**src/rtl/pdm_multi_pkg.sv**
```systemverilog
// Shared definitions for the multi-channel PDM/PWM modulator: mode encoding
// and the write-channel index width.
`timescale 1ns/1ps
package pdm_multi_pkg;

    typedef enum logic {
        MODE_PDM = 1'b0,
        MODE_PWM = 1'b1
    } mode_e;

    function automatic int chan_idx_w(input int channels);
        if (channels > 1) begin
            return $clog2(channels);
        end else begin
            return 1;
        end
    endfunction

endpackage

```
**src/rtl/pdm_channel.sv**
```systemverilog
// One modulator channel: host-written shadow level, frame-committed active
// level, sigma-delta accumulator and registered output bit.
`timescale 1ns/1ps
module pdm_channel
    import pdm_multi_pkg::*;
#(
    parameter int WIDTH = 5
) (
    input  logic             clk,
    input  logic             reset_n,
    input  logic             enable,
    input  logic             commit,
    input  mode_e            mode,
    input  logic [WIDTH-1:0] cnt,
    input  logic             wr,
    input  logic [WIDTH-1:0] wr_data,
    output logic             pdm_out
);

    logic [WIDTH-1:0] shadow_r;
    logic [WIDTH-1:0] active_r;
    logic [WIDTH-1:0] acc_r;
    logic             out_r;
    logic [WIDTH:0]   sum_s;

    // Accumulator sum with carry-out in the top bit
    always_comb begin
        sum_s = {1'b0, acc_r} + {1'b0, active_r};
    end

    // Level registers, accumulator and output flop; the commit reads the
    // shadow before any same-cycle write lands, and the frame's last carry
    // is still emitted while the accumulator restarts at zero
    always_ff @(posedge clk or negedge reset_n) begin
        if (!reset_n) begin
            shadow_r <= {WIDTH{1'b0}};
            active_r <= {WIDTH{1'b0}};
            acc_r    <= {WIDTH{1'b0}};
            out_r    <= 1'b0;
        end else begin
            if (wr) begin
                shadow_r <= wr_data;
            end else begin
                shadow_r <= shadow_r;
            end
            if (commit) begin
                active_r <= shadow_r;
            end else begin
                active_r <= active_r;
            end
            if (enable) begin
                acc_r <= commit ? {WIDTH{1'b0}} : sum_s[WIDTH-1:0];
                case (mode)
                    MODE_PWM: out_r <= (cnt < active_r);
                    MODE_PDM: out_r <= sum_s[WIDTH];
                    default:  out_r <= 1'b0;
                endcase
            end else begin
                acc_r <= acc_r;
                out_r <= 1'b0;
            end
        end
    end

    assign pdm_out = out_r;

endmodule

```
**src/rtl/pdm_multi.sv**
```systemverilog
// Multi-channel PDM/PWM modulator top: shared frame counter, commit and
// mode latch, write decode, and one pdm_channel per output bit.
`timescale 1ns/1ps
module pdm_multi
    import pdm_multi_pkg::*;
#(
    parameter int WIDTH    = 5,
    parameter int CHANNELS = 4
) (
    input  logic                              clk,
    input  logic                              reset_n,
    input  logic                              enable,
    input  logic                              mode,
    input  logic                              write_en,
    input  logic [chan_idx_w(CHANNELS)-1:0]   wr_chan,
    input  logic [WIDTH-1:0]                  wr_data,
    output logic [CHANNELS-1:0]               pdm_out,
    output logic                              frame_strobe
);

    localparam int               IDX_W   = chan_idx_w(CHANNELS);
    localparam logic [WIDTH-1:0] CNT_MAX = {WIDTH{1'b1}};
    localparam logic [WIDTH-1:0] CNT_ONE = {{(WIDTH-1){1'b0}}, 1'b1};

    logic [WIDTH-1:0] cnt_r;
    logic             commit_s;
    mode_e            mode_r;
    logic             strobe_r;

    // Commit happens on the last enabled cycle of each frame
    always_comb begin
        commit_s = enable && (cnt_r == CNT_MAX);
    end

    // Frame counter, frame-boundary mode latch and strobe
    always_ff @(posedge clk or negedge reset_n) begin
        if (!reset_n) begin
            cnt_r    <= {WIDTH{1'b0}};
            mode_r   <= MODE_PDM;
            strobe_r <= 1'b0;
        end else begin
            if (enable) begin
                cnt_r <= cnt_r + CNT_ONE;
            end else begin
                cnt_r <= cnt_r;
            end
            if (commit_s) begin
                mode_r <= mode_e'(mode);
            end else begin
                mode_r <= mode_r;
            end
            strobe_r <= commit_s;
        end
    end

    assign frame_strobe = strobe_r;

    // Out-of-range channel indices match no instance and are dropped
    for (genvar c = 0; c < CHANNELS; c++) begin : g_chan
        logic wr_s;
        assign wr_s = write_en && (wr_chan == IDX_W'(c));

        pdm_channel #(
            .WIDTH (WIDTH)
        ) u_chan (
            .clk     (clk),
            .reset_n (reset_n),
            .enable  (enable),
            .commit  (commit_s),
            .mode    (mode_r),
            .cnt     (cnt_r),
            .wr      (wr_s),
            .wr_data (wr_data),
            .pdm_out (pdm_out[c])
        );
    end

endmodule
```
**config.mk**
```make
export PLATFORM = asap7
export DESIGN_NAME = pdm_multi
export DESIGN_NICKNAME = d
export VERILOG_FILES = /design/src/rtl/pdm_multi_pkg.sv /design/src/rtl/pdm_channel.sv /design/src/rtl/pdm_multi.sv
export SDC_FILE = /design/constraint.sdc
export NUM_CORES = 1
export LEC_CHECK = 0
export BUFFER_PORTS_ARGS = -buffer_cell BUFx2_ASAP7_75t_R
export CORE_MARGIN = 1.2
export CORE_UTILIZATION = 60
export CORNER = TC
export DETAILED_ROUTE_END_ITERATION = 10
export PLACE_DENSITY = 0.79
export SKIP_LAST_GASP = 1
export SYNTH_ARGS = -nofsm -noshare
export SYNTH_HDL_FRONTEND = slang
export SYNTH_SLANG_ARGS = --single-unit
```
**constraint.sdc**
```tcl
# times in ps, capacitances in fF
create_clock -name clk -period 390 [get_ports clk]
set_clock_uncertainty 5 [all_clocks]
set_input_delay 78 -clock clk [delete_from_list [all_inputs] [get_ports clk]]
set_output_delay 78 -clock clk [all_outputs]
set_load 1 [all_outputs]
```
# ---- Word level (Yosys, flattened, before mapping)
# Index checks and enable logic that the tools add are counted.
dict set report totals {
  reg_bits 71
  in_bits 12
}
dict set report classes {
  addsub 5
  order_cmp 4
  n_eq_ne 4
  mux 12
  bitwise 1
  n_reduce_logical 6
}
# op n
set ops {}
lappend ops {{$add 5x5->6} 4}
lappend ops {{$lt 5x5->1} 4}
lappend ops {{$mux 5} 4}
lappend ops {{$pmux 1 s2} 4}
lappend ops {{$add 5x1->5 const B} 1}
lappend ops {{$eq 5x5->1 const B} 1}
lappend ops {{$logic_and 1x1->1} 5}
lappend ops {{$eq 2x2->1 const B} 2}
lappend ops {{$mux 1} 4}
lappend ops {{$eq 2x1->1 const B} 1}
lappend ops {{$logic_not 2->1} 1}
lappend ops {{$not 1->1} 1}

# ---- Depth between registers and ports, before layout
# Gate-level depths: netlist of the first run.
dict set report logic_depth {
  word_depth 3
  mapped_depth 7
  ltp_nobuf 7
}

# ---- Modules after synthesis
# A second synthesis of the first run with hierarchy kept.
dict set report unflattened {
  hier_cells 422
  hier_area_um2 60.784
}
# module n_inst cells_each area_each_um2 seq_area_each_um2
set by_module_without_submodules {}
lappend by_module_without_submodules {pdm_channel 4 96 13.880 6.065}
lappend by_module_without_submodules {pdm_multi 1 38 5.263 2.654}

# ---- Least setup slack after synthesis of the first run
# OpenSTA, ideal clock, no wires.
dict set report synth_path {
  kind {register -> register}
  from {reg g_chan[0].u_chan.active_r[1]}
  to {reg g_chan[0].u_chan.acc_r[4]}
  arrival_time_ps 263.9
  path_slack_ps 102.1
  stages_incl_launch_ff 8
  n_path_buf 0
  period_less_slack_ps 287.9
  cell_sequence {DFFASRHQNx1 -> INVx1 -> FAx1 -> MAJx2 -> MAJx2 -> XNOR2x2 -> AND3x1 -> AO21x1}
}
dict set report synth_via {
  elab_chain_cells 2
}
# item line_no
set synth_rtl {}
lappend synth_rtl {{start: declaration} pdm_channel.sv:21} ;# logic [WIDTH-1:0] active_r;
lappend synth_rtl {{start signal: assignment} pdm_channel.sv:37} ;# active_r <= {WIDTH{1'b0}};
lappend synth_rtl {{start signal: assignment} pdm_channel.sv:47} ;# active_r <= shadow_r;
lappend synth_rtl {{start signal: assignment} pdm_channel.sv:49} ;# active_r <= active_r;
lappend synth_rtl {{$add 5x5->6} pdm_channel.sv:28} ;# sum_s = {1'b0, acc_r} + {1'b0, active_r};
lappend synth_rtl {{$mux 5} pdm_channel.sv:52} ;# acc_r <= commit ? {WIDTH{1'b0}} : sum_s[WIDTH-1:0];
lappend synth_rtl {{end signal: assignment} pdm_channel.sv:38} ;# acc_r <= {WIDTH{1'b0}};
lappend synth_rtl {{end signal: assignment} pdm_channel.sv:52}
lappend synth_rtl {{end signal: assignment} pdm_channel.sv:59} ;# acc_r <= acc_r;
lappend synth_rtl {{end: declaration} pdm_channel.sv:22} ;# logic [WIDTH-1:0] acc_r;
# Every way passes these cells.
# A chain may end at the register's enable or synchronous reset.

# ---- Worst setup path in the final report of the first run
dict set report layout_path {
  from {reg cnt_r[4]}
  to {reg g_chan[2].u_chan.active_r[1]}
}
dict set report layout_via {
  elab_chain_cells 2
}
# item line_no
set layout_rtl {}
lappend layout_rtl {{start: declaration} pdm_multi.sv:25} ;# logic [WIDTH-1:0] cnt_r;
lappend layout_rtl {{start signal: assignment} pdm_multi.sv:38} ;# cnt_r <= {WIDTH{1'b0}};
lappend layout_rtl {{start signal: assignment} pdm_multi.sv:43} ;# cnt_r <= cnt_r + CNT_ONE;
lappend layout_rtl {{start signal: assignment} pdm_multi.sv:45} ;# cnt_r <= cnt_r;
lappend layout_rtl {{$eq 5x5->1} pdm_multi.sv:32} ;# commit_s = enable && (cnt_r == CNT_MAX);
lappend layout_rtl {{$logic_and 1x1->1} pdm_multi.sv:32}
lappend layout_rtl {{end signal: assignment} pdm_channel.sv:37}
lappend layout_rtl {{end signal: assignment} pdm_channel.sv:47}
lappend layout_rtl {{end signal: assignment} pdm_channel.sv:49}
lappend layout_rtl {{end: declaration} pdm_channel.sv:21}
# Every way passes these cells.

==> results of run 1 <==
==> state kept, by name, summed over array words and instances, names as in the netlist <==
name,cells
cnt_r,5
frame_strobe,1
g_chan.u_chan.acc_r,20
g_chan.u_chan.active_r,20
g_chan.u_chan.pdm_out,4
g_chan.u_chan.shadow_r,20
mode_r,1
==> cells in the mapped netlist (2+ instances only) <==
cell type	count
BUFx2_ASAP7_75t_R	17
OAI22x1_ASAP7_75t_R	3
DFFASRHQNx1_ASAP7_75t_R	71
FAx1_ASAP7_75t_R	4
NAND2x1_ASAP7_75t_R	37
OAI21x1_ASAP7_75t_R	18
AND2x2_ASAP7_75t_R	5
OA22x2_ASAP7_75t_R	3
OA21x2_ASAP7_75t_R	33
INVx1_ASAP7_75t_R	51
BUFx6f_ASAP7_75t_R	3
OR3x1_ASAP7_75t_R	12
AOI22x1_ASAP7_75t_R	2
AND3x1_ASAP7_75t_R	22
AO22x1_ASAP7_75t_R	4
OR4x1_ASAP7_75t_R	2
BUFx3_ASAP7_75t_R	3
XNOR2x2_ASAP7_75t_R	11
NOR2x1_ASAP7_75t_R	22
AO21x1_ASAP7_75t_R	30
OA211x2_ASAP7_75t_R	8
XOR2x2_ASAP7_75t_R	4
AO221x1_ASAP7_75t_R	13
OR2x2_ASAP7_75t_R	3
MAJx2_ASAP7_75t_R	10
AND4x1_ASAP7_75t_R	3
==> logic make-up after synthesis <==
group                    Yosys count  share of synthesized area (%)
XOR/XNOR                          15                          4.115
flip-flops                        71                          46.03
other                              1                        0.07481
adder cells (fa/ha/maj)           14                          3.641
buffers and inverters             75                          7.282
AND/OR/NAND/NOR                  108                          16.38
AO/OA/AOI/OAI                    117                          22.47
==> metal layers <==
metal / vias up / GRT usage, %
M1: 1448 / -
M2: 2190 / 19.30
M3: 256 / 18.15
M4: 25 / 2.198
M5: 0 / 2.431
M6: 0 / 0
M7: - / 0
==> layout by cell type (no fill, tap or decap), types with 2 or more instances in the layout <==
| cell type | Yosys | final |
|---|---|---|
| OR2x2_ASAP7_75t_R | 3 | 3 |
| BUFx2_ASAP7_75t_R | 17 | 25 |
| AO22x1_ASAP7_75t_R | 4 | 4 |
| INVx3_ASAP7_75t_R | 0 | 3 |
| FAx1_ASAP7_75t_R | 4 | 4 |
| AO21x1_ASAP7_75t_R | 30 | 30 |
| AND4x1_ASAP7_75t_R | 3 | 3 |
| OAI21x1_ASAP7_75t_R | 18 | 18 |
| DFFASRHQNx1_ASAP7_75t_R | 71 | 71 |
| OA211x2_ASAP7_75t_R | 8 | 8 |
| INVx1_ASAP7_75t_R | 51 | 51 |
| NAND2x1_ASAP7_75t_R | 37 | 37 |
| MAJx2_ASAP7_75t_R | 10 | 10 |
| BUFx3_ASAP7_75t_R | 3 | 9 |
| OA21x2_ASAP7_75t_R | 33 | 33 |
| OA22x2_ASAP7_75t_R | 3 | 3 |
| NOR2x1_ASAP7_75t_R | 22 | 22 |
| INVx4_ASAP7_75t_R | 1 | 2 |
| OAI22x1_ASAP7_75t_R | 3 | 3 |
| AND3x1_ASAP7_75t_R | 22 | 22 |
| OR3x1_ASAP7_75t_R | 12 | 12 |
| TIEHIx1_ASAP7_75t_R | 1 | 71 |
| XOR2x2_ASAP7_75t_R | 4 | 4 |
| XNOR2x2_ASAP7_75t_R | 11 | 11 |
| AO221x1_ASAP7_75t_R | 13 | 13 |
| AND2x2_ASAP7_75t_R | 5 | 5 |
| AOI22x1_ASAP7_75t_R | 2 | 2 |
| OR4x1_ASAP7_75t_R | 2 | 2 |
==> area by class of cell <==
type | instances | share of cell area [%]
multi-input cells | 254 | 41.81
flip-flops and latches | 71 | 41.30
tie cells | 71 | 4.765
well taps | 72 | 3.221
clock buffers | 10 | 1.320
inverters | 52 | 3.557
repair buffers | 26 | 3.221
clock inverters | 6 | 0.8054
==> power breakdown <==
| part | internal (mW) | leakage (nW) | switching [mW] |
|---|---|---|---|
| Combinational | 0.354 | 24.6 | 0.276 |
| Sequential | 0.336 | 12.6 | 0.115 |
| Clock | 0.0417 | 1.53 | 0.0832 |
==> stage by stage <==
| stage | setup slack [ps] | instances |
|---|---|---|
| floorplan | 102.1 | 471 |
| global placement | 90.66 | 546 |
| detailed placement | 86.65 | 546 |
| CTS | 80.13 | 562 |
| global route | 70.62 | 562 |
| finish | 78.52 | 562 |
==> worst paths after layout <==
kind / to / startpoint / slack, ps
min reg2reg: g_chan[3].u_chan.acc_r[1] / g_chan[3].u_chan.acc_r[1] / 58
max reg2reg: g_chan[2].u_chan.active_r[1] / cnt_r[4] / 79
max in group asynchronous: g_chan[2].u_chan.active_r[1] / reset_n / 243
max: g_chan[2].u_chan.active_r[1] / cnt_r[4] / 79
min in group clk: g_chan[1].u_chan.shadow_r[4] / wr_data[4] / 26
min: g_chan[0].u_chan.acc_r[1] / reset_n / 21
==> metrics.txt, run 1 <==
result of the run completed; placed cell area 63.79 um^2; data arrival at the endpoint of the critical path 356 ps; CTS tree done; worst stage delay on the critical path 87 ps; area of the core region 95.53 um^2; number of max-slew violations in the final report 0; net count of the finished layout 501; clock latency on the worst-skew pair 66 ps; M4 Wirelength 111 um; cell taking the most area after synthesis DFFASRHQNx1_ASAP7_75t_R; number of failing hold endpoints at the final stage 0; CTS Sinks 71; area of the mapped netlist 58.47 um^2; Initial Util 61.20%; headroom to the max-slew limit 52.66%; area of all placed cells without fillers 65.17 um^2; share of synthesized area occupied by flip-flops and latches 46.03%; post-CTS resize count 0; Die Span X 12.27 um; top layer in use M5; number of distinct standard cells referenced by the synthesized netlist 33; static leakage 38.75 nW; most common flop cell mapped by yosys DFFASRHQNx1_ASAP7_75t_R; Rows 36; hold buffers post-CTS 0; Die H 12.27 um; cells along the critical path OR2x2 -> OR5x1 -> INVx4 -> BUFx3 -> OA21x2; global-route usage over all layers 8.619%; final WL 1014 um; Longest Clk Path Bufs 2; share of synthesized registers carrying an async set or reset 100.0%; setup repair after global routing missed its margin no; layout-stage area growth over the synthesis result 11.47%; M2 WL 357 um; ranking of synthesized cells by area DFFASRHQNx1_ASAP7_75t_R, OA21x2_ASAP7_75t_R, NAND2x1_ASAP7_75t_R, AO21x1_ASAP7_75t_R, INVx1_ASAP7_75t_R; M3 Wirelength 525 um; total power of the final layout 1.206 mW; placed wire-length estimate after detailed placement 736.4 um; number of setup violations in the final report 0; Register Area 26.91 um^2; kind of cell with the highest combined delay on the critical path simple AND/OR/NAND/NOR gates; slowest cell on the critical path DFFASRHQNx1_ASAP7_75t_R; boundary pin count 17; DRC 0; via-per-instance ratio 6.973; ratio of final minimum period to clock period 79.87%; category of the critical setup timing path flop to flop; drt pass-1 iters 4; DRT antenna net count 0; type of origin of the critical path flop; Reg clk slew, reported paths 40 ps; Clk Tree Root Cell BUFx2_ASAP7_75t_R; H-tree levels 3; Post-Synthesis Mean Instance Area 0.1458 um^2; overall via count from detail_route 3,919; # Max-Cap Violations 0; post-CTS setup buffer count 0; routed wire length per instance 1.804 um; maximum fanout along the worst path 29; Max Clock Freq 3210 MHz; Yosys Warn Count 1; type of destination of the critical path flop; number of I/O port buffers 16; via count of the first global-routing pass 3,587; number of antenna cells inserted 0; total buffers and inverters traversed by the critical path 2; area of the die 150.6 um^2; clock period minus final worst setup slack 311.5 ps; 1st-iter DRT viols 101; multi-input logic area 27.25 um^2; RD Place Congestion 0.5786; fraction of layout cells with a size suffix above 1 24.90%; post-route core utilization 68.22%; Setup TNS 0 ps; peak supply drop 5.468 mV; global-route wire length before repair 1676 um; path length in cells of the critical path 5; Final Hold Slack 21.02 ps; worst-margin pin slew 151.5 ps; share of Yosys cell area claimed by the top area cell type 46.03%; cell count of the worst reg-to-reg path 5; critical path required time 434 ps; total of fill cells in the finished design 511; pin count of the biggest net entering global routing 35; register bit count reported by yosys 71; Worst Hold Class input port to async pin; count of mapped cells out of synthesis 401; number of CTS-inserted buffers 9; ratio of total power to cell area 18,500 mW/mm^2; aggregate global routing overflow 0
No activity file was read; power rests on OpenSTA's default activity.
==> inputs of run 2 (changes only) <==
--- a/config.mk
+++ b/config.mk
@@ -7,10 +7,10 @@
 export LEC_CHECK = 0
 export BUFFER_PORTS_ARGS = -buffer_cell BUFx2_ASAP7_75t_R
 export CORE_MARGIN = 1.2
-export CORE_UTILIZATION = 60
+export CORE_UTILIZATION = 56
 export CORNER = TC
 export DETAILED_ROUTE_END_ITERATION = 10
-export PLACE_DENSITY = 0.79
+export PLACE_DENSITY = 0.77
 export SKIP_LAST_GASP = 1
 export SYNTH_ARGS = -nofsm -noshare
 export SYNTH_HDL_FRONTEND = slang
==> constraint.sdc (replaced) <==
# times in ps, capacitances in fF
create_clock -name clk -period 260 [get_ports clk]
set_clock_uncertainty 5 [all_clocks]
set_input_delay 52 -clock clk [delete_from_list [all_inputs] [get_ports clk]]
set_output_delay 52 -clock clk [all_outputs]
set_load 1 [all_outputs]
==> metrics.txt, run 2 (same netlist as run 1, synthesis figures left out) <==
number of setup violations in the final report 13 (was 0); headroom to the max-slew limit 66.68% (was 52.66%); category of the critical setup timing path flop to flop (unchanged); CTS tree done (unchanged); cell count of the worst reg-to-reg path 7 (was 5); # Max-Cap Violations 0 (unchanged); Final Hold Slack 3.995 ps (was 21.02 ps); most used routing layer M2 (unchanged); setup repair after global routing missed its margin yes (was no); area of the die 159.2 um^2 (was 150.6 um^2); Reg clk slew, reported paths 36 ps (was 40 ps); result of the run finished, violations left (was completed); Initial Util 57.65% (was 61.20%); Clk Tree Root Cell BUFx2_ASAP7_75t_R (unchanged); Longest Clk Path Bufs 2 (unchanged); ratio of total power to cell area 27,950 mW/mm^2 (was 18,500 mW/mm^2); layout-stage area growth over the synthesis result 21.32% (was 11.47%); pin count of the biggest net entering global routing 29 (was 35); boundary pin count 17 (unchanged); area of the core region 101.4 um^2 (was 95.53 um^2); share of total power in combinational logic 58.5% (was 52.3%); worst stage delay on the critical path 71 ps (was 87 ps); H-tree levels 3 (unchanged); ratio of final minimum period to clock period 105.2% (was 79.87%); placed wire-length estimate after detailed placement 792.3 um (was 736.4 um); M3 Use GR 17.71% (was 18.15%); final cell count without fillers 615 (was 562); worst reg-to-reg setup slack -14 ps (was 79 ps); net count of the finished layout 553 (was 501); part of the total power dissipated in the clock network 9.7% (was 10.4%); Max Clock Freq 3655 MHz (was 3210 MHz); number of placed instances with taps included 583 (was 546); cell-internal power 1.238 mW (was 0.7315 mW); clock latency on the worst-skew pair 65 ps (was 66 ps); Die H 12.62 um (was 12.27 um); slowest cell on the critical path DFFASRHQNx1_ASAP7_75t_R (unchanged); proportion of power drawn by flip-flops and latches 31.8% (was 37.4%); number of antenna cells inserted 0 (unchanged); type of destination of the critical path flop (unchanged); DRT antenna net count 0 (unchanged); total buffers and inverters traversed by the critical path 0 (was 2); maximum fanout along the worst path 2 (was 29); Rows 37 (was 36); library cell appearing most often on the critical path MAJx2_ASAP7_75t_R; global-route usage over all layers 8.440% (was 8.619%); via-per-instance ratio 6.732 (was 6.973); Global Route M4 Usage 1.768% (was 2.198%); cells along the critical path NOR2x1 -> FAx1 -> MAJx2 -> MAJx2 -> XNOR2x2 -> AND3x1 -> AO21x1 (was OR2x2 -> OR5x1 -> INVx4 -> BUFx3 -> OA21x2); M2 track demand over resource 19.43% (was 19.30%); Setup TNS -78.93 ps (was 0 ps); critical register-to-register path endpoint g_chan[1].u_chan.acc_r[4] (was g_chan[2].u_chan.active_r[1]); overall via count from detail_route 4,140 (was 3,919); worst flop-to-flop path startpoint g_chan[1].u_chan.active_r[0] (was cnt_r[4]); Worst Hold Class input port to async pin (unchanged); static leakage 48.26 nW (was 38.75 nW); registers with the most flip-flops g_chan.u_chan.acc_r (20), g_chan.u_chan.active_r (20), g_chan.u_chan.shadow_r (20) (unchanged); peak supply drop 10.43 mV (was 5.468 mV); global-route wire length before repair 1782 um (was 1676 um); worst-case setup margin in the final layout -13.58 ps (was 78.52 ps); RD Place Congestion 0.5857 (was 0.5786); routed wire length per instance 1.763 um (was 1.804 um); number of I/O port buffers 16 (unchanged); critical path required time 304 ps (was 434 ps); clock period minus final worst setup slack 273.6 ps (was 311.5 ps); drt pass-1 iters 4 (unchanged); kind of cell with the highest combined delay on the critical path adder cells (was simple AND/OR/NAND/NOR gates); data arrival at the endpoint of the critical path 317 ps (was 356 ps); DRC 0 (unchanged); final WL 1084 um (was 1014 um); number of failing hold endpoints at the final stage 0 (unchanged); path length in cells of the critical path 7 (was 5); Die Span X 12.62 um (was 12.27 um); commonest cells after routing, fill and taps aside DFFASRHQNx1_ASAP7_75t_R, TIEHIx1_ASAP7_75t_R, INVx1_ASAP7_75t_R, BUFx3_ASAP7_75t_R, NAND2x1_ASAP7_75t_R (was DFFASRHQNx1_ASAP7_75t_R, TIEHIx1_ASAP7_75t_R, INVx1_ASAP7_75t_R, NAND2x1_ASAP7_75t_R, OA21x2_ASAP7_75t_R); number of CTS-inserted buffers 9 (unchanged); via count of the first global-routing pass 3,847 (was 3,587); worst-margin pin slew 106.6 ps (was 151.5 ps); CTS Sinks 71 (unchanged); aggregate global routing overflow 0 (unchanged); type of origin of the critical path flop (unchanged); fraction of layout cells with a size suffix above 1 32.72% (was 24.90%); total power of the final layout 1.983 mW (was 1.206 mW); number of max-slew violations in the final report 0 (unchanged); net load switching power 0.7449 mW (was 0.4744 mW); 1st-iter DRT viols 101 (unchanged); violations in the final reports setup timing; switching part of the total power 37.57% (was 39.34%)
## run 2: worst max-delay path by stage
stage	start	to	slack [ps]
after CTS	g_chan[1].u_chan.acc_r[0]	g_chan[1].u_chan.acc_r[4]	-15
final	g_chan[1].u_chan.active_r[0]	g_chan[1].u_chan.acc_r[4]	-14
after global routing	g_chan[3].u_chan.active_r[0]	g_chan[3].u_chan.acc_r[4]	-21
after floorplan	g_chan[1].u_chan.active_r[0]	g_chan[1].u_chan.acc_r[4]	-20
after global placement	g_chan[3].u_chan.active_r[1]	g_chan[3].u_chan.acc_r[4]	-8
after detailed placement	g_chan[3].u_chan.active_r[1]	g_chan[3].u_chan.acc_r[4]	-13
## run 2: layout make-up
type,count,area (um^2)
clock buffer,11,1.064
timing repair buffer,78,7.582
tie,71,3.106
fill,517,30.49
sequential,71,26.91
multi-input combinational,254,27.37
tap,74,2.158
clock inverter,4,0.3353
inverter,52,2.406
## run 2: per-stage QoR
stage / instance area [um^2] / worst slack (ps) / utilization (%)
after global routing: 70.93 / -21.26 / 69.94
after CTS: 69.88 / -14.70 / 68.90
after global placement: 67.45 / -7.656 / 66.50
after detailed placement: 67.45 / -13.23 / 66.50
after floorplan: 62.14 / -19.89 / -
final: 70.93 / -13.58 / 69.94
## run 2: routing by layer
metal | up-vias | share of wire, % | wire [um]
M7 | - | 0 | 0
M6 | 0 | 0 | 0
M5 | 0 | 1.7 | 18
M4 | 21 | 9.8 | 106
M3 | 246 | 52 | 569
M2 | 2322 | 36 | 390
M1 | 1551 | - | -
## run 2: what timing repair did
| item | 4_1_cts | 5_1_grt |
|---|---|---|
| endpoints found under the hold margin | 21 | 14 |
| resized for setup | 3 | 8 |
| pin swaps | 9 | 10 |
| hold buffers | 1 | 5 |
| endpoints found under the setup margin | 12 | 37 |
| setup buffers | 9 | 3 |
## run 2: power by group through the flow
stage	sequential [mW]	combinational [mW]	clock (mW)
after floorplan	0.660	0.874	0
after global placement	0.637	1.09	0
after detailed placement	0.640	1.11	0
after CTS	0.629	1.14	0.192
after global routing	0.640	1.21	0.201
final	0.631	1.16	0.192
